**src/rtl/measure_counter_update_pkg.sv**
```systemverilog
`default_nettype none
// +----------------------------------------------------------------------------+
// | Module   : measure_counter_update_pkg                                      |
// | Purpose  : Shared definitions for the measurement RAM write side and the   |
// |            cut/report block: FSM states, bank encodings, width defaults.   |
// | Ports    : none (package)                                                  |
// | Revision : 1.0 - initial release                                           |
// +----------------------------------------------------------------------------+
package measure_counter_update_pkg;

  localparam int C_ID_WIDTH_DEF      = 12;
  localparam int C_COUNTER_WIDTH_DEF = 20;

  typedef enum logic [1:0] {
    S_IDLE = 2'd0,
    S_RD   = 2'd1,
    S_WAIT = 2'd2,
    S_WR   = 2'd3
  } state_t;

  typedef enum logic {
    BANK1 = 1'b0,
    BANK2 = 1'b1
  } bank_t;

  function automatic bank_t other_bank(input bank_t b);
    return (b == BANK1) ? BANK2 : BANK1;
  endfunction

endpackage
`default_nettype wire

```
**src/rtl/measure_epoch_timer.sv**
```systemverilog
`default_nettype none
// +----------------------------------------------------------------------------+
// | Module   : measure_epoch_timer                                             |
// | Purpose  : Free-running epoch counter 0..EPOCH_CYCLES-1 with a one-cycle   |
// |            terminal-count flag while the count sits at its last value.     |
// | Ports    : clk, rst (sync, active-high), tc (terminal count, comb.)        |
// | Revision : 1.0 - initial release                                           |
// +----------------------------------------------------------------------------+
module measure_epoch_timer #(
  parameter int EPOCH_CYCLES = 1000000
) (
  input  logic clk,
  input  logic rst,
  output logic tc
);

  localparam int CW = $clog2(EPOCH_CYCLES);

  logic [CW-1:0] r_count;

  assign tc = (r_count == CW'(EPOCH_CYCLES - 1));

  always_ff @(posedge clk) begin
    if (rst) begin
      r_count <= '0;
    end else if (tc) begin
      r_count <= '0;
    end else begin
      r_count <= r_count + CW'(1);
    end
  end

endmodule
`default_nettype wire

```
**src/rtl/measure_counter_update.sv**
```systemverilog
`default_nettype none
// +----------------------------------------------------------------------------+
// | Module   : measure_counter_update                                          |
// | Purpose  : Write side of the ping-pong measurement RAMs. Each accepted     |
// |            (id, length) event does a read-modify-write on port A of the    |
// |            active bank, adding length (or 1) with saturation. At each      |
// |            epoch boundary the banks swap and the drained bank is flagged   |
// |            readable for the cut/report block.                              |
// | Ports    : clk, rst            clock, sync active-high reset               |
// |            in_valid/in_id/in_length, out_in_ready   event handshake        |
// |            out_ram_{en,wen,addr,din}{1,2}a, in_ram_dout{1,2}a  RAM port A  |
// |            out_ready_read_{1,2}  bank frozen for readout (level)           |
// |            out_drop_cnt          events dropped for out-of-range id        |
// | Revision : 1.0 - initial release                                           |
// +----------------------------------------------------------------------------+
module measure_counter_update
  import measure_counter_update_pkg::*;
#(
  parameter int C_LENGTH_WIDTH  = 16,
  parameter int C_ID_WIDTH      = C_ID_WIDTH_DEF,
  parameter int C_COUNTER_WIDTH = C_COUNTER_WIDTH_DEF,
  parameter int ID_NUMBER       = 8,
  parameter int C_MODE          = 1,
  parameter int EPOCH_CYCLES    = 1000000,
  parameter int RAM_LATENCY     = 2
) (
  input  logic                       clk,
  input  logic                       rst,
  input  logic                       in_valid,
  input  logic [C_ID_WIDTH-1:0]      in_id,
  input  logic [C_LENGTH_WIDTH-1:0]  in_length,
  output logic                       out_in_ready,
  output logic                       out_ram_en1a,
  output logic                       out_ram_wen1a,
  output logic [C_ID_WIDTH-1:0]      out_ram_addr1a,
  output logic [C_COUNTER_WIDTH-1:0] out_ram_din1a,
  input  logic [C_COUNTER_WIDTH-1:0] in_ram_dout1a,
  output logic                       out_ram_en2a,
  output logic                       out_ram_wen2a,
  output logic [C_ID_WIDTH-1:0]      out_ram_addr2a,
  output logic [C_COUNTER_WIDTH-1:0] out_ram_din2a,
  input  logic [C_COUNTER_WIDTH-1:0] in_ram_dout2a,
  output logic                       out_ready_read_1,
  output logic                       out_ready_read_2,
  output logic [15:0]                out_drop_cnt
);

  // One extra bit over the wider operand so the sum can never wrap before
  // the saturation compare.
  localparam int SUM_W  = ((C_COUNTER_WIDTH > C_LENGTH_WIDTH) ? C_COUNTER_WIDTH : C_LENGTH_WIDTH) + 1;
  localparam int WAIT_W = (RAM_LATENCY > 1) ? $clog2(RAM_LATENCY) : 1;

  localparam logic [C_COUNTER_WIDTH-1:0] C_COUNT_MAX = '1;
  localparam logic [WAIT_W-1:0]          C_WAIT_LAST = WAIT_W'(RAM_LATENCY - 1);

  state_t                     r_state, w_state_next;
  bank_t                      r_bank, w_bank_next;
  logic                       r_pending, w_pending_next;
  logic [WAIT_W-1:0]          r_wait_cnt, w_wait_cnt_next;
  logic [SUM_W-1:0]           r_inc, w_inc_next;
  logic                       r_en, w_en_next;
  logic                       r_wen, w_wen_next;
  logic [C_ID_WIDTH-1:0]      r_addr, w_addr_next;
  logic [C_COUNTER_WIDTH-1:0] r_din, w_din_next;
  logic [15:0]                r_drop_cnt, w_drop_cnt_next;

  logic                       w_tc;
  logic                       w_id_ok;
  logic [C_COUNTER_WIDTH-1:0] w_dout;
  logic [SUM_W-1:0]           w_sum;
  logic [C_COUNTER_WIDTH-1:0] w_sat;

  measure_epoch_timer #(
    .EPOCH_CYCLES (EPOCH_CYCLES)
  ) u_epoch_timer (
    .clk (clk),
    .rst (rst),
    .tc  (w_tc)
  );

  assign w_id_ok = (int'(in_id) < ID_NUMBER);

  // The bank cannot change while an RMW is in flight, so the active-bank
  // select also picks the read data of the operation in progress.
  assign w_dout = (r_bank == BANK1) ? in_ram_dout1a : in_ram_dout2a;
  assign w_sum  = SUM_W'(w_dout) + r_inc;
  assign w_sat  = (w_sum > SUM_W'(C_COUNT_MAX)) ? C_COUNT_MAX : w_sum[C_COUNTER_WIDTH-1:0];

  always_comb begin
    w_state_next    = r_state;
    w_bank_next     = r_bank;
    // A new epoch boundary always requests a swap, even on the cycle that
    // services the previous request.
    w_pending_next  = r_pending | w_tc;
    w_wait_cnt_next = r_wait_cnt;
    w_inc_next      = r_inc;
    w_en_next       = r_en;
    w_wen_next      = r_wen;
    w_addr_next     = r_addr;
    w_din_next      = r_din;
    w_drop_cnt_next = r_drop_cnt;

    case (r_state)
      S_IDLE: begin
        if (r_pending) begin
          w_bank_next    = other_bank(r_bank);
          w_pending_next = w_tc;
        end else if (in_valid) begin
          if (w_id_ok) begin
            w_state_next = S_RD;
            w_en_next    = 1'b1;
            w_addr_next  = in_id;
            w_inc_next   = (C_MODE == 0) ? SUM_W'(1) : SUM_W'(in_length);
          end else begin
            w_drop_cnt_next = r_drop_cnt + 16'd1;
          end
        end
      end
      S_RD: begin
        w_state_next    = S_WAIT;
        w_wait_cnt_next = '0;
      end
      S_WAIT: begin
        if (r_wait_cnt == C_WAIT_LAST) begin
          // Read data is valid on the last wait cycle; the saturated sum
          // is registered straight into the write data.
          w_state_next = S_WR;
          w_wen_next   = 1'b1;
          w_din_next   = w_sat;
        end else begin
          w_wait_cnt_next = r_wait_cnt + WAIT_W'(1);
        end
      end
      S_WR: begin
        w_state_next = S_IDLE;
        w_en_next    = 1'b0;
        w_wen_next   = 1'b0;
        w_addr_next  = '0;
        w_din_next   = '0;
      end
      default: begin
        w_state_next = S_IDLE;
      end
    endcase
  end

  always_ff @(posedge clk) begin
    if (rst) begin
      r_state    <= S_IDLE;
      r_bank     <= BANK1;
      r_pending  <= 1'b0;
      r_wait_cnt <= '0;
      r_inc      <= '0;
      r_en       <= 1'b0;
      r_wen      <= 1'b0;
      r_addr     <= '0;
      r_din      <= '0;
      r_drop_cnt <= '0;
    end else begin
      r_state    <= w_state_next;
      r_bank     <= w_bank_next;
      r_pending  <= w_pending_next;
      r_wait_cnt <= w_wait_cnt_next;
      r_inc      <= w_inc_next;
      r_en       <= w_en_next;
      r_wen      <= w_wen_next;
      r_addr     <= w_addr_next;
      r_din      <= w_din_next;
      r_drop_cnt <= w_drop_cnt_next;
    end
  end

  assign out_in_ready = (r_state == S_IDLE) && !r_pending;

  // Only the active bank sees port A activity; the other bank's port A is
  // held at zero while the cut block owns it.
  assign out_ram_en1a   = (r_bank == BANK1) && r_en;
  assign out_ram_wen1a  = (r_bank == BANK1) && r_wen;
  assign out_ram_addr1a = (r_bank == BANK1) ? r_addr : '0;
  assign out_ram_din1a  = (r_bank == BANK1) ? r_din  : '0;
  assign out_ram_en2a   = (r_bank == BANK2) && r_en;
  assign out_ram_wen2a  = (r_bank == BANK2) && r_wen;
  assign out_ram_addr2a = (r_bank == BANK2) ? r_addr : '0;
  assign out_ram_din2a  = (r_bank == BANK2) ? r_din  : '0;

  // The frozen bank is always the inactive one, so the two flags are
  // complementary by construction.
  assign out_ready_read_1 = (r_bank == BANK2);
  assign out_ready_read_2 = (r_bank == BANK1);

  assign out_drop_cnt = r_drop_cnt;

endmodule
`default_nettype wire

```
**config.mk**
```make
export PLATFORM = ihp-sg13g2
export DESIGN_NAME = measure_counter_update
export DESIGN_NICKNAME = d
export VERILOG_FILES = /design/src/rtl/measure_counter_update_pkg.sv /design/src/rtl/measure_epoch_timer.sv /design/src/rtl/measure_counter_update.sv
export SDC_FILE = /design/constraint.sdc
export NUM_CORES = 1
export LEC_CHECK = 0
export BUFFER_PORTS_ARGS = -buffer_cell sg13g2_buf_4
export CAP_MARGIN = 20
export CORE_MARGIN = 20
export CORE_UTILIZATION = 50
export DETAILED_ROUTE_END_ITERATION = 6
export GPL_ROUTABILITY_DRIVEN = 0
export PLACE_DENSITY_LB_ADDON = 0.05
export SETUP_SLACK_MARGIN = 0.3
export SLEW_MARGIN = 0
export SYNTH_ARGS = -nofsm -noshare
export SYNTH_HDL_FRONTEND = slang
export SYNTH_SLANG_ARGS = --single-unit
```
**constraint.sdc**
```tcl
create_clock -name clk -period 2.15 [get_ports clk]
set_input_delay 0.215 -clock clk [delete_from_list [all_inputs] [get_ports clk]]
set_output_delay 0.215 -clock clk [all_outputs]
set_load 0.03 [all_outputs]
```
Yosys cells after proc, flatten, opt, wreduce, memory -nomap -nowiden
Index checks and enable logic that the tools add are counted.

storage, ports and cells
  bits in registers = 91
  input bits = 71
  output and inout bits = 87
  logic and storage cells = 74

cells by class
  add/subtract/negate cells = 4
  $lt $le $gt $ge = 2
  equal/unequal tests = 8
  muxes and demuxes = 28
  bitwise logic cells = 4
  reduce and logical (&&, ||, !) cells = 17

operator list
  cell                                                                               number
  20-bit 2-to-1 mux                                                                  5
  12-bit 2-to-1 mux                                                                  5
  20-bit case mux with 2 select lines                                                1
  12-bit case mux with 2 select lines                                                1
  20-bit by 16-bit adder with 21-bit output                                          1
  21-bit by 20-bit greater-than comparator with 1-bit output, second input constant  1
  20-bit by 1-bit adder with 20-bit output, second input constant                    1
  20-bit == test, second input constant                                              1
  16-bit by 1-bit adder with 16-bit output, second input constant                    1
  4-bit AND reduction                                                                4
  12-bit by 4-bit < comparator with 1-bit output, second input constant              1
  1-bit 2-to-1 mux                                                                   8
  2-bit 2-to-1 mux                                                                   4
  2-bit inequality test, second input constant                                       4
  2-bit case mux with 4 select lines                                                 1
  1-bit case mux with 2 select lines                                                 3
  2-bit nonzero test                                                                 3
  1-bit logical AND                                                                  5
  2-bit == test, second input constant                                               2
  2-bit AND reduction                                                                2
  1-bit inverter                                                                     3
  2-bit by 1-bit == test with 1-bit output, second input constant                    1
  2-bit zero test                                                                    1
  2-bit OR reduction                                                                 1
  other kinds (3)                                                                    3

Depth between registers and ports, before layout
Gate-level depths: netlist (run 1).

  depth after elaboration = 6
  mapped depth = 15

Cells and area by module
From an unflattened synthesis (run 1), not the netlist that was laid out.

second synthesis, totals
  cells, all modules = 670
  area total of the unflattened synthesis = 10269.2 um^2

modules (own cells, without submodules)
  module                  times used  cells an instance  area each (um^2)  seq. area each (um^2)
  measure_counter_update  1           562                8391.3            3478.2
  measure_epoch_timer     1           108                1877.9            979.8

Worst setup path before layout (run 1)
Ideal clock, no wire load.

  path kind = register -> register
  start point = register r_bank, in the netlist out_ready_read_1
  end point = register r_din[12]
  data arrival time = 1.949 ns
  required time = 2.025 ns
  path slack = 0.075 ns
  stages on the path, launching flop included = 15
  clock period less this slack = 2.075 ns
  path through = dfrbpq_1 -> buf_16 -> mux2_1 -> buf_4 -> xnor2_1 -> nor4_2 -> nor4_1 -> nor4_2 -> nand4_1 -> nand4_1 -> nand4_1 -> buf_4 -> buf_8 -> a21o_1 -> a21oi_2

on the way
  word-level cells in the longest chain between the ends = 6

RTL lines
  what                                                        line                           source
  from (decl)                                                 measure_counter_update.sv:57   bank_t r_bank, w_bank_next;
  from (signal assigned)                                      measure_counter_update.sv:161  r_bank <= w_bank_next;
  20-bit 2-to-1 mux *                                         measure_counter_update.sv:85   assign w_dout = (r_bank == BANK1) ? in_ram_dout1a : in_ram_dout2a;
  20-bit by 16-bit adder with 21-bit output *                 measure_counter_update.sv:86   assign w_sum = SUM_W'(w_dout) + r_inc;
  21-bit by 20-bit greater-than comparator with 1-bit output  measure_counter_update.sv:87   assign w_sat = (w_sum > SUM_W'(C_COUNT_MAX)) ? C_COUNT_MAX : w_sum[C_COUNTER_WIDTH-1:0];
  20-bit 2-to-1 mux *                                         measure_counter_update.sv:87
  20-bit 2-to-1 mux *                                         measure_counter_update.sv:124  if (r_wait_cnt == C_WAIT_LAST) begin
  20-bit case mux with 2 select lines *                       measure_counter_update.sv:103  case (r_state)
  to (signal assigned)                                        measure_counter_update.sv:168  r_din <= w_din_next;
  to (decl)                                                   measure_counter_update.sv:64   logic [C_COUNTER_WIDTH-1:0] r_din, w_din_next;

Mark *: on every way between the ends. The rest lies on a longest branch, timed or not. The select of a mux whose other input is x is not followed.
A chain may end at the register's enable or synchronous reset.

Final worst setup path (run 1)
  start point = register r_bank, in the netlist out_ready_read_1
  end point = register r_din[3]

The elaborated chain is that of the path after synthesis.

==> results.md, run 1 <==
| Parameter | This run | Unit |
|:---|:---|:---|
| Die X-Extent | 180 | um |
| Avg Inst Size Synth | 15.5 | um2 |
| Final-layout setup total negative slack | 0 | ns |
| Final Cycle Share | 0.944 | - |
| Endpoint of the worst hold-timing path | r_en | - |
| Initial core utilization | 0.517 | - |
| Worst clock skew | 0.00439 | ns |
| DRC violation count after routing | 0 | - |
| Full die area | 32500 | um2 |
| Routed wire length | 21900 | um |
| Total global routing overflow | 0 | - |
| Startpoint of the worst register-to-register path | out_ready_read_1 | - |
| Cts bufs inserted | 17 | - |
| Worst Tran Pin Value | 0.344 | ns |
| Vias in the first global route | 5175 | - |
| Clock latency on the worst-skew pair | 0.30 | ns |
| Clock transition at the registers of the reported paths | 0.03 | ns |
| Final-report max-slew violation count | 0 | - |
| Number of antenna violations at the first check in global routing | 0 | - |
| Metal2 track demand over resource in global routing | 0.221 | - |
| Primary flip-flop cell chosen by synthesis mapping | sg13g2_dfrbpq_1 | - |
| Min-Delay Path Depth | 2 | - |
| Worst R2R Setup Slack | 0.12 | ns |
| Number of iterations in the first detailed-routing pass | 4 | - |
| Root buffer selected by CTS | sg13g2_buf_8 | - |
| Die height | 180 | um |
| Critical path start-end classification | flip-flop to flip-flop | - |
| Detailed-route vias per instance | 5.27 | - |
| GRT Max-Usage Layer | Metal2 | - |
| TritonCTS clock tree | built | - |
| Failing checks | max-fanout violations | - |
| I/O pins | 158 | - |
| Leakage dissipation | 0.422 | uW |
| Antenna diode count | 0 | - |
| Final net count | 1018 | - |
| Critical path origin | out_ready_read_1 | - |
| Worst Path Arrival | 2.20 | ns |
| Global-route Metal3 utilization | 0.149 | - |
| Worst slew margin relative to its limit | 0.863 | - |
| Result of the run | finished with violations | - |
| Number of placement rows | 36 | - |
| Port Buffers | 157 | - |
| Maximum frequency from static timing analysis | 493 | MHz |
| Setup-violating endpoint count in the final report | 0 | - |
| Setup repair after global routing missed its margin | yes | - |
| Netlist area before placement | 9850 | um2 |
| Data required, critical path | 2.32 | ns |
| Max cap viols | 0 | - |
| H-tree levels | 4 | - |
| Final total power | 4220 | uW |
| Largest driver fanout on the critical path | 8 | - |
| Instance count after placement with tap cells included | 881 | - |
| Number of fillers in the final layout | 872 | - |
| Cell depth of the worst flop-to-flop path | 13 | - |
| Sequential cell area fraction in the yosys report | 0.452 | - |
| Metal4 GRT Util | 0.000686 | - |
| Non-filler cells, final | 960 | - |
| Type of destination of the critical path | flip-flop | - |
| Antenna-violating nets left | 0 | - |
| Max-fanout violation count | 1 | - |
| Reg-to-reg critical path endpoint | r_din[3] | - |
| Count of cell types in the netlist | 33 | - |
| Number of warnings issued by yosys | 1 | - |
| Core area | 19100 | um2 |
| Routed len/inst | 22.8 | um |
| Kind of start point of the critical path | flip-flop | - |
| P per Cell Area | 300 | nW/um2 |
| Half-perimeter wire length of the detailed placement result | 17400 | um |
| Post-layout min period | 2.03 | ns |
| Well tap count | 0 | - |
| First-pass GRT wire length | 33800 | um |
| Global routing usage summed across all routing layers | 0.0905 | - |
| Startpoint of the worst hold path | rst | - |
| Total number of clock tree sinks | 91 | - |
| Area growth from synthesis to layout | 42.8 | % |
| Endpoints failing hold | 0 | - |
| Type of the most critical hold path | input port to flip-flop | - |
| Synthesized flop and latch total | 91 | - |
| Post-synthesis cell count | 636 | - |
| DRT iter0 DRCs | 261 | - |
| Max rail drop VDD | 0.00930 | V |
| Detailed-route via count | 5058 | - |
| Share of layout cells above drive strength 1 | 0.236 | - |
| Maximum number of pins on one net before global-route repair | 17 | - |
| Max Root-Sink Buffers | 2 | - |
-- stage by stage --
step                 util  hold WS [ns]  setup slack (ns)  area [um2]
floorplan               -         0.261             0.218       10500
global placement    0.666         0.272             0.120       12700
detailed placement  0.666         0.275            0.0384       12700
CTS                 0.726        0.0681             0.201       13800
global route        0.738        0.0634            0.0213       14100
finish              0.738        0.0790             0.120       14100
-- sequential cells by signal (all words and copies together), names as in the netlist, 2 cells and up --
register,flops
r_inc,16
r_state,2
out_drop_cnt,16
r_din,20
u_epoch_timer.r_count,20
r_addr,12
-- timing repair --
| action | in CTS | in global routing |
|---|---|---|
| hold buffers | 0 | 0 |
| endpoints found under the setup margin | 34 | 36 |
| gates resized for setup | 19 | 27 |
| pin swaps | 25 | 23 |
| setup buffers | 33 | 14 |
-- worst max-delay path, stage by stage, from the launching register on --
cell             delay, ns
sg13g2_dfrbpq_2       0.25
sg13g2_mux2_2         0.22
sg13g2_xnor2_1        0.14
sg13g2_nor4_2         0.20
sg13g2_buf_2          0.13
sg13g2_nor4_2         0.04
sg13g2_nor4_2         0.18
sg13g2_nand4_1        0.16
sg13g2_nand4_1        0.09
sg13g2_nand4_1        0.13
sg13g2_buf_2          0.13
sg13g2_buf_8          0.09
sg13g2_a21o_1         0.11
sg13g2_a21oi_2        0.05
-- per-layer routing --
| layer | up-vias | wire length [um] |
|---|---|---|
| Metal1 | 2715 | - |
| Metal2 | 2227 | 11400 |
| Metal3 | 111 | 9960 |
| Metal4 | 5 | 539 |
| Metal5 | - | 24 |
-- cells in the final DEF, fill, tap and decap left out --
| master | n |
|---|---|
| sg13g2_and3_1 | 1 |
| sg13g2_nand2_2 | 2 |
| sg13g2_nor2_2 | 3 |
| sg13g2_and2_2 | 1 |
| sg13g2_tiehi | 91 |
| sg13g2_mux2_2 | 4 |
| sg13g2_nand3_1 | 20 |
| sg13g2_nand2b_1 | 10 |
| sg13g2_nor2b_1 | 40 |
| sg13g2_nor2_1 | 53 |
| sg13g2_buf_1 | 86 |
| sg13g2_a21o_1 | 22 |
| sg13g2_and4_2 | 4 |
| sg13g2_buf_8 | 4 |
| sg13g2_nand3b_1 | 2 |
| sg13g2_o21ai_1 | 17 |
| sg13g2_buf_4 | 158 |
| sg13g2_nand2_1 | 82 |
| sg13g2_mux2_1 | 16 |
| sg13g2_nor3_2 | 1 |
| sg13g2_a22oi_1 | 2 |
| sg13g2_a21oi_2 | 14 |
| sg13g2_a221oi_1 | 3 |
| sg13g2_and2_1 | 52 |
| sg13g2_buf_16 | 16 |
| sg13g2_buf_2 | 9 |
| sg13g2_inv_1 | 19 |
| sg13g2_dfrbpq_2 | 4 |
| sg13g2_nor3_1 | 9 |
| sg13g2_nand2b_2 | 1 |
| sg13g2_xor2_1 | 25 |
| sg13g2_or2_1 | 4 |
| sg13g2_nor4_2 | 5 |
| sg13g2_dfrbpq_1 | 87 |
| sg13g2_and4_1 | 1 |
| sg13g2_nand4_1 | 10 |
| sg13g2_and3_2 | 1 |
| sg13g2_a21oi_1 | 38 |
| sg13g2_nor4_1 | 8 |
| sg13g2_xnor2_1 | 35 |
-- report_power, final --
group | switching, uW | total (uW) | internal, uW
Combinational | 93.5 | 199 | 106
Clock | 541 | 1710 | 1170
Sequential | 5.35 | 2310 | 2300
Total | 640 | 4220 | 3580
-- Yosys cell counts (2+ instances only) --
| cell | number | area share |
|---|---|---|
| sg13g2_nor2_1 | 55 | 0.041 |
| sg13g2_a21oi_1 | 49 | 0.045 |
| sg13g2_xor2_1 | 25 | 0.037 |
| sg13g2_buf_2 | 4 | 0.0037 |
| sg13g2_nor2b_1 | 40 | 0.037 |
| sg13g2_xnor2_1 | 35 | 0.052 |
| sg13g2_nand3_1 | 20 | 0.018 |
| sg13g2_nor4_2 | 2 | 0.0044 |
| sg13g2_and2_1 | 53 | 0.049 |
| sg13g2_nor4_1 | 11 | 0.012 |
| sg13g2_a21o_1 | 22 | 0.028 |
| sg13g2_o21ai_1 | 17 | 0.016 |
| sg13g2_dfrbpq_1 | 91 | 0.45 |
| sg13g2_buf_1 | 33 | 0.024 |
| sg13g2_nand4_1 | 10 | 0.011 |
| sg13g2_mux2_1 | 20 | 0.037 |
| sg13g2_and4_1 | 5 | 0.0074 |
| sg13g2_a21oi_2 | 3 | 0.0044 |
| sg13g2_a22oi_1 | 2 | 0.0022 |
| sg13g2_nand3b_1 | 2 | 0.0026 |
| sg13g2_nand2_1 | 84 | 0.062 |
| sg13g2_a221oi_1 | 3 | 0.0044 |
| sg13g2_nor3_1 | 9 | 0.0083 |
| sg13g2_buf_4 | 5 | 0.0074 |
| sg13g2_and3_1 | 2 | 0.0026 |
| sg13g2_inv_1 | 14 | 0.0077 |
| sg13g2_or2_1 | 4 | 0.0037 |
| sg13g2_nand2b_1 | 11 | 0.010 |
-- area by class of cell --
class,count,area (um2),area share
Sequential cell,91,4470,0.317
Timing Repair Buffer,246,3000,0.213
Clock inverter,5,27.2,0.00193
Clock buffer,27,822,0.0584
Tie cell,91,660,0.0469
Multi-Input combinational cell,486,5020,0.357
Inverter,14,76.2,0.00542
-- kinds of logic (layout without fill, tap and decap cells) --
group	after synthesis	after routing	share of synthesized area
AO/OA/AOI/OAI	96	96	0.100
XOR/XNOR	60	60	0.0884
buffers and inverters	58	292	0.0501
flip-flops	91	91	0.452
multiplexers	20	20	0.0368
other	1	91	0.000737
AND/OR/NAND/NOR	310	310	0.271
-- worst max-delay path by stage --
stage	end	slack, ns
2_1_floorplan	r_din[12]	0.22
3_3_place_gp	out_drop_cnt[15]	0.12
3_5_place_dp	r_din[11]	0.04
4_1_cts	r_din[4]	0.20
5_1_grt	out_drop_cnt[2]	0.02
6_report	r_din[3]	0.12
No activity file was read; power rests on OpenSTA's default activity.
==> inputs of run 2 (changes only) <==
- CORE_UTILIZATION: 50 -> 45
- SLEW_MARGIN: 0 -> unset
==> run 2 against run 1 <==
Net effect:
- global-route usage down 0.71 points
- the flow still finishes with violations (max-fanout violations)
- count of clock-buffer cells in the layout unchanged
- via count down 1.4%
- first-iteration DRC count up 0.38%
- non-clock buffer count grew 5
- final area grew 0.27%
- critical path depth unchanged
- sequential share of layout area decreased by 0.11 points
==> results.md, run 2 (synthesized netlist as in run 1, its figures left out) <==
| Parameter | This run | Unit |
|:---|:---|:---|
| Result of the run | finished with violations | - |
| Failing checks | max-fanout violations | - |
| Non-filler cells, final | 965 | - |
| Well tap count | 0 | - |
| First-pass GRT wire length | 34300 | um |
| Minimum setup slack in the final design | 0.109 | ns |
| Full die area | 35300 | um2 |
| DRC violation count after routing | 0 | - |
| Delay contributed by the slowest stage of the critical path | 0.24 | ns |
| Critical-path top delay cell | sg13g2_dfrbpq_2 | - |
| Detailed-route via count | 4988 | - |
| Data required, critical path | 2.31 | ns |
| P per Cell Area | 299 | nW/um2 |
| Critical path start-end classification | flip-flop to flip-flop | - |
| Cell family with the largest share of critical-path delay | simple AND/OR/NAND/NOR gates | - |
| Vias in the first global route | 5264 | - |
| Setup-violating endpoint count in the final report | 0 | - |
| Final total power | 4210 | uW |
| Max cap viols | 0 | - |
| Instance count after placement with tap cells included | 881 | - |
| Critical-path cell list | mux2_2 -> xnor2_1 -> nor4_2 -> buf_1 -> nor4_2 -> nor4_2 -> nand4_1 -> nand4_1 -> nand4_1 -> buf_2 -> buf_8 -> a21o_1 -> a21oi_2 | - |
| Root buffer selected by CTS | sg13g2_buf_8 | - |
| Initial core utilization | 0.466 | - |
| TritonCTS clock tree | built | - |
| Final Cycle Share | 0.949 | - |
| Global routing usage summed across all routing layers | 0.0834 | - |
| Number of iterations in the first detailed-routing pass | 4 | - |
| Endpoints failing hold | 0 | - |
| DRT iter0 DRCs | 262 | - |
| Type of destination of the critical path | flip-flop | - |
| Number of antenna violations at the first check in global routing | 0 | - |
| Worst Tran Pin Value | 0.379 | ns |
| Largest driver fanout on the critical path | 8 | - |
| Max Root-Sink Buffers | 2 | - |
| Port Buffers | 157 | - |
| Cts bufs inserted | 17 | - |
| Kind of start point of the critical path | flip-flop | - |
| Die height | 188 | um |
| Type of the most critical hold path | input port to flip-flop | - |
| Clock latency on the worst-skew pair | 0.30 | ns |
| Sum of Metal4 wire segment lengths after detailed routing | 401 | um |
| Antenna-violating nets left | 0 | - |
| Final net count | 1023 | - |
| Antenna diode count | 0 | - |
| Buf/Inv on CP | 3 | - |
| Total global routing overflow | 0 | - |
| Post-layout min period | 2.04 | ns |
| Area growth from synthesis to layout | 43.2 | % |
| Share of layout cells above drive strength 1 | 0.237 | - |
| Max-fanout violation count | 1 | - |
| Detailed-route vias per instance | 5.17 | - |
| Metal2 Wirelength | 11700 | um |
| Max rail drop VDD | 0.00543 | V |
| Routed wire length | 21700 | um |
| Setup repair after global routing missed its margin | yes | - |
| Die X-Extent | 188 | um |
| Commonest cells after routing, fill and taps aside | 158 x sg13g2_buf_4, 91 x sg13g2_tiehi, 90 x sg13g2_buf_1 | - |
| Core area | 21200 | um2 |
| Maximum frequency from static timing analysis | 490 | MHz |
| Maximum number of pins on one net before global-route repair | 17 | - |
| Final-report max-slew violation count | 0 | - |
| Leakage dissipation | 0.550 | uW |
| Clock transition at the registers of the reported paths | 0.03 | ns |
| Setup Slack @ Placement | 0.00254 | ns |
| Biggest registers after layout | r_din: 20 flops, u_epoch_timer.r_count: 20 flops | - |
| Worst slew margin relative to its limit | 0.849 | - |
| Worst Path Arrival | 2.20 | ns |
| Number of placement rows | 38 | - |
| Total number of clock tree sinks | 91 | - |
| Metal3 Routed Length | 9560 | um |
| Worst clock skew | 0.00755 | ns |
| Routed len/inst | 22.5 | um |
| H-tree levels | 4 | - |
| I/O pins | 158 | - |
| Half-perimeter wire length of the detailed placement result | 17500 | um |
| Leading cell type in the layout, fill and taps excluded | sg13g2_buf_4 | - |
-- run 2: cell count changes in the layout (fill, tap and decap cells not counted), sizes merged --
cell / before / now
buf: 273 / 278
-- run 2: where the power goes --
group	total, uW	switching [uW]	internal [uW]
sequential	2310	5.39	2300
clock	1710	536	1170
combinational	198	92.6	105
-- run 2: layer usage --
layer,GRT usage,share of wire
Metal2,0.210,0.54
Metal4,0,0.018
Metal5,0,0.00097
Metal3,0.132,0.44
-- run 2: timing repair --
item,4_1_cts,5_1_grt
endpoints found under the setup margin,30,33
hold buffers,0,0
pin swaps,18,24
setup buffers,33,19
resized for setup,20,27
-- run 2: path summary, 6_finish.rpt --
kind                            depth (start not counted)              from          to  slack [ns]
worst max-delay path                                   13  out_ready_read_1    r_din[4]        0.11
worst min-delay path                                    2               rst   r_addr[0]        0.08
worst max register to register                         13  out_ready_read_1    r_din[4]        0.11
worst min register to register                          1        r_addr[10]  r_addr[10]        0.28
-- run 2: final cells by class --
| cell class | count | area (um2) |
|---|---|---|
| multi-input combinational | 486 | 5040 |
| timing repair buffer | 251 | 3020 |
| tie | 91 | 660 |
| fill | 1029 | 7060 |
| inverter | 14 | 76.2 |
| clock inverter | 5 | 27.2 |
| sequential | 91 | 4460 |
| clock buffer | 27 | 822 |
-- run 2: per-stage QoR --
stage                     cell area (um2)  TNS [ns]   util  hold slack (ns)
after global placement              12700         0  0.600            0.272
after detailed placement            12700         0  0.600            0.276
after floorplan                     10500         0      -            0.261
after global routing                14100    -0.525  0.667           0.0618
final                               14100         0  0.667           0.0838
after CTS                           13900         0  0.654           0.0717
-- run 2: worst register-to-register path, stage by stage (launching register included) --
cell             delay, ns
sg13g2_dfrbpq_2       0.24
sg13g2_mux2_2         0.22
sg13g2_xnor2_1        0.14
sg13g2_nor4_2         0.23
sg13g2_buf_1          0.13
sg13g2_nor4_2         0.04
sg13g2_nor4_2         0.13
sg13g2_nand4_1        0.16
sg13g2_nand4_1        0.10
sg13g2_nand4_1        0.12
sg13g2_buf_2          0.13
sg13g2_buf_8          0.08
sg13g2_a21o_1         0.12
sg13g2_a21oi_2        0.07
==> inputs of run 3 (changes only) <==
- CTS_BUF_LIST: unset -> sg13g2_buf_4
==> run 3 against run 2 <==
Net effect:
- the run still ends with max-fanout violations unresolved
- non-clock buffer count is 1 higher
- critical path depth unchanged
- hold slack gained 0.0042 ns
- sequential power about the same
- power shrank 24%
- register-to-register slack got worse by 0.04 ns
- critical path type unchanged
- largest cell class unchanged
==> results.md, run 3 (synthesized netlist as in run 1, its figures left out) <==
| Parameter | This run | Unit |
|:---|:---|:---|
| Max Root-Sink Buffers | 2 | - |
| Cell family with the largest share of critical-path delay | simple AND/OR/NAND/NOR gates | - |
| Instance count after placement with tap cells included | 881 | - |
| Clock transition at the registers of the reported paths | 0.05 | ns |
| Final net count | 1024 | - |
| Minimum setup slack in the final design | 0.0713 | ns |
| Worst clock skew | 0.00910 | ns |
| Antenna diode count | 0 | - |
| Critical path start-end classification | flip-flop to flip-flop | - |
| Endpoints failing hold | 0 | - |
| Total number of clock tree sinks | 91 | - |
| Data required, critical path | 2.31 | ns |
| Routed len/inst | 22.5 | um |
| Final-layout setup total negative slack | 0 | ns |
| Well tap count | 0 | - |
| H-tree levels | 4 | - |
| Leading cell type in the layout, fill and taps excluded | sg13g2_buf_4 | - |
| Maximum frequency from static timing analysis | 481 | MHz |
| Worst Path Arrival | 2.24 | ns |
| Routed wire length | 21700 | um |
| Setup repair after global routing missed its margin | yes | - |
| Initial core utilization | 0.466 | - |
| Share of layout cells above drive strength 1 | 0.240 | - |
| Max rail drop VDD | 0.00446 | V |
| Post-layout min period | 2.08 | ns |
| Detailed-route vias per instance | 5.19 | - |
| Number of placement rows | 38 | - |
| Root buffer selected by CTS | sg13g2_buf_4 | - |
| Startpoint of the worst hold path | in_length[10] | - |
| Kind of start point of the critical path | flip-flop | - |
| Setup Slack @ Placement | 0.00254 | ns |
| Cts bufs inserted | 17 | - |
| Full die area | 35300 | um2 |
| Critical-path cell list | mux2_2 -> xnor2_1 -> nor4_2 -> buf_1 -> nor4_2 -> nor4_2 -> nand4_1 -> nand4_1 -> nand4_1 -> buf_2 -> buf_8 -> a21o_1 -> a21oi_2 | - |
| Final-layout worst hold slack | 0.0881 | ns |
| P per Cell Area | 234 | nW/um2 |
| Final Cycle Share | 0.967 | - |
| Worst slew margin relative to its limit | 0.852 | - |
| Worst Tran Pin Value | 0.371 | ns |
| Max cap viols | 0 | - |
| Area growth from synthesis to layout | 38.3 | % |
| Cell depth of the worst flop-to-flop path | 13 | - |
| TritonCTS clock tree | built | - |
| Total global routing overflow | 0 | - |
| Hold Buf Count CTS | 0 | - |
| DRT iter0 DRCs | 236 | - |
| Port Buffers | 157 | - |
| Max-fanout violation count | 1 | - |
| Vias in the first global route | 5277 | - |
| Buf/Inv on CP | 3 | - |
| Number of antenna violations at the first check in global routing | 0 | - |
| Reg-to-reg critical path endpoint | r_din[13] | - |
| Biggest registers after layout | r_din: 20 flops, u_epoch_timer.r_count: 20 flops | - |
| Clock latency on the worst-skew pair | 0.29 | ns |
| Number of iterations in the first detailed-routing pass | 4 | - |
| Type of the most critical hold path | input port to flip-flop | - |
| Commonest cells after routing, fill and taps aside | 175 x sg13g2_buf_4, 91 x sg13g2_tiehi, 89 x sg13g2_dfrbpq_1 | - |
| Die height | 188 | um |
| I/O pins | 158 | - |
| Startpoint of the worst register-to-register path | out_ready_read_1 | - |
| Result of the run | finished with violations | - |
| Maximum number of pins on one net before global-route repair | 17 | - |
| DRC violation count after routing | 0 | - |
| Final-report max-slew violation count | 0 | - |
| Global routing usage summed across all routing layers | 0.0827 | - |
| Die X-Extent | 188 | um |
| Delay contributed by the slowest stage of the critical path | 0.26 | ns |
| Setup-violating endpoint count in the final report | 0 | - |
| Non-filler cells, final | 966 | - |
| Min-Delay Path Depth | 3 | - |
| Largest driver fanout on the critical path | 8 | - |
| Type of destination of the critical path | flip-flop | - |
| Worst R2R Setup Slack | 0.07 | ns |
| Leakage dissipation | 0.561 | uW |
| Detailed-route via count | 5018 | - |
| Antenna-violating nets left | 0 | - |
| Half-perimeter wire length of the detailed placement result | 17500 | um |
| Number of fillers in the final layout | 1074 | - |
| First-pass GRT wire length | 34200 | um |
| Core area | 21200 | um2 |
| Failing checks | max-fanout violations | - |
| Critical-path top delay cell | sg13g2_dfrbpq_2 | - |
| Endpoint of the worst hold-timing path | r_inc[10] | - |
run 3: cell types whose count changed in the layout (fill, tap and decap cells not counted), sizes merged:
cell and change:
inv +10, buf -9
run 3: worst max path at each step:
stage / to / cells past startpoint / slack (ns) / from
6_report: r_din[13] / 13 / 0.07 / out_ready_read_1
5_1_grt: r_din[12] / 13 / -0.09 / out_ready_read_1
2_1_floorplan: r_din[12] / 14 / 0.22 / out_ready_read_1
3_3_place_gp: r_din[12] / 13 / 0.07 / out_ready_read_1
3_5_place_dp: r_din[12] / 13 / 0.003 / out_ready_read_1
4_1_cts: r_din[8] / 12 / 0.14 / out_ready_read_1
run 3: final cells by class:
| type | instances | area [um2] | area share |
|---|---|---|---|
| multi-input cells | 486 | 5060 | 0.371 |
| flip-flops and latches | 91 | 4460 | 0.327 |
| repair buffers | 252 | 3040 | 0.223 |
| tie cells | 91 | 660 | 0.0485 |
| clock buffers | 17 | 247 | 0.0181 |
| clock inverters | 15 | 81.6 | 0.00599 |
| inverters | 14 | 76.2 | 0.00559 |
run 3: metrics by stage:
step,util,total power [uW],cell area [um2]
after floorplan,-,2420,10500
after global routing,0.644,3310,13600
after detailed placement,0.600,2510,12700
after global placement,0.600,2510,12700
final,0.644,3190,13600
after CTS,0.631,3210,13400
run 3: where the power goes:
part / total, uW / switching, uW / internal, uW
Sequential: 2300 / 5.38 / 2290
Clock: 699 / 389 / 310
Combinational: 198 / 93.0 / 105
Total: 3190 / 487 / 2710
run 3: timing repair:
| action | in CTS | in global routing |
|---|---|---|
| setup buffers | 33 | 20 |
| pin swaps | 23 | 20 |
| setup endpoints to repair | 30 | 36 |
| gates resized for setup | 22 | 27 |
run 3: per-layer routing:
| layer | share of wire | GRT usage | wire length (um) |
|---|---|---|---|
| Metal2 | 0.54 | 0.206 | 11800 |
| Metal3 | 0.44 | 0.133 | 9640 |
| Metal4 | 0.015 | 0 | 317 |
| Metal5 | 0.00069 | 0 | 15 |
run 3: worst min-delay path, cell delays in order:
cell	delay, ns
sg13g2_buf_4	0.06
sg13g2_nand2_1	0.03
sg13g2_a21oi_1	0.05
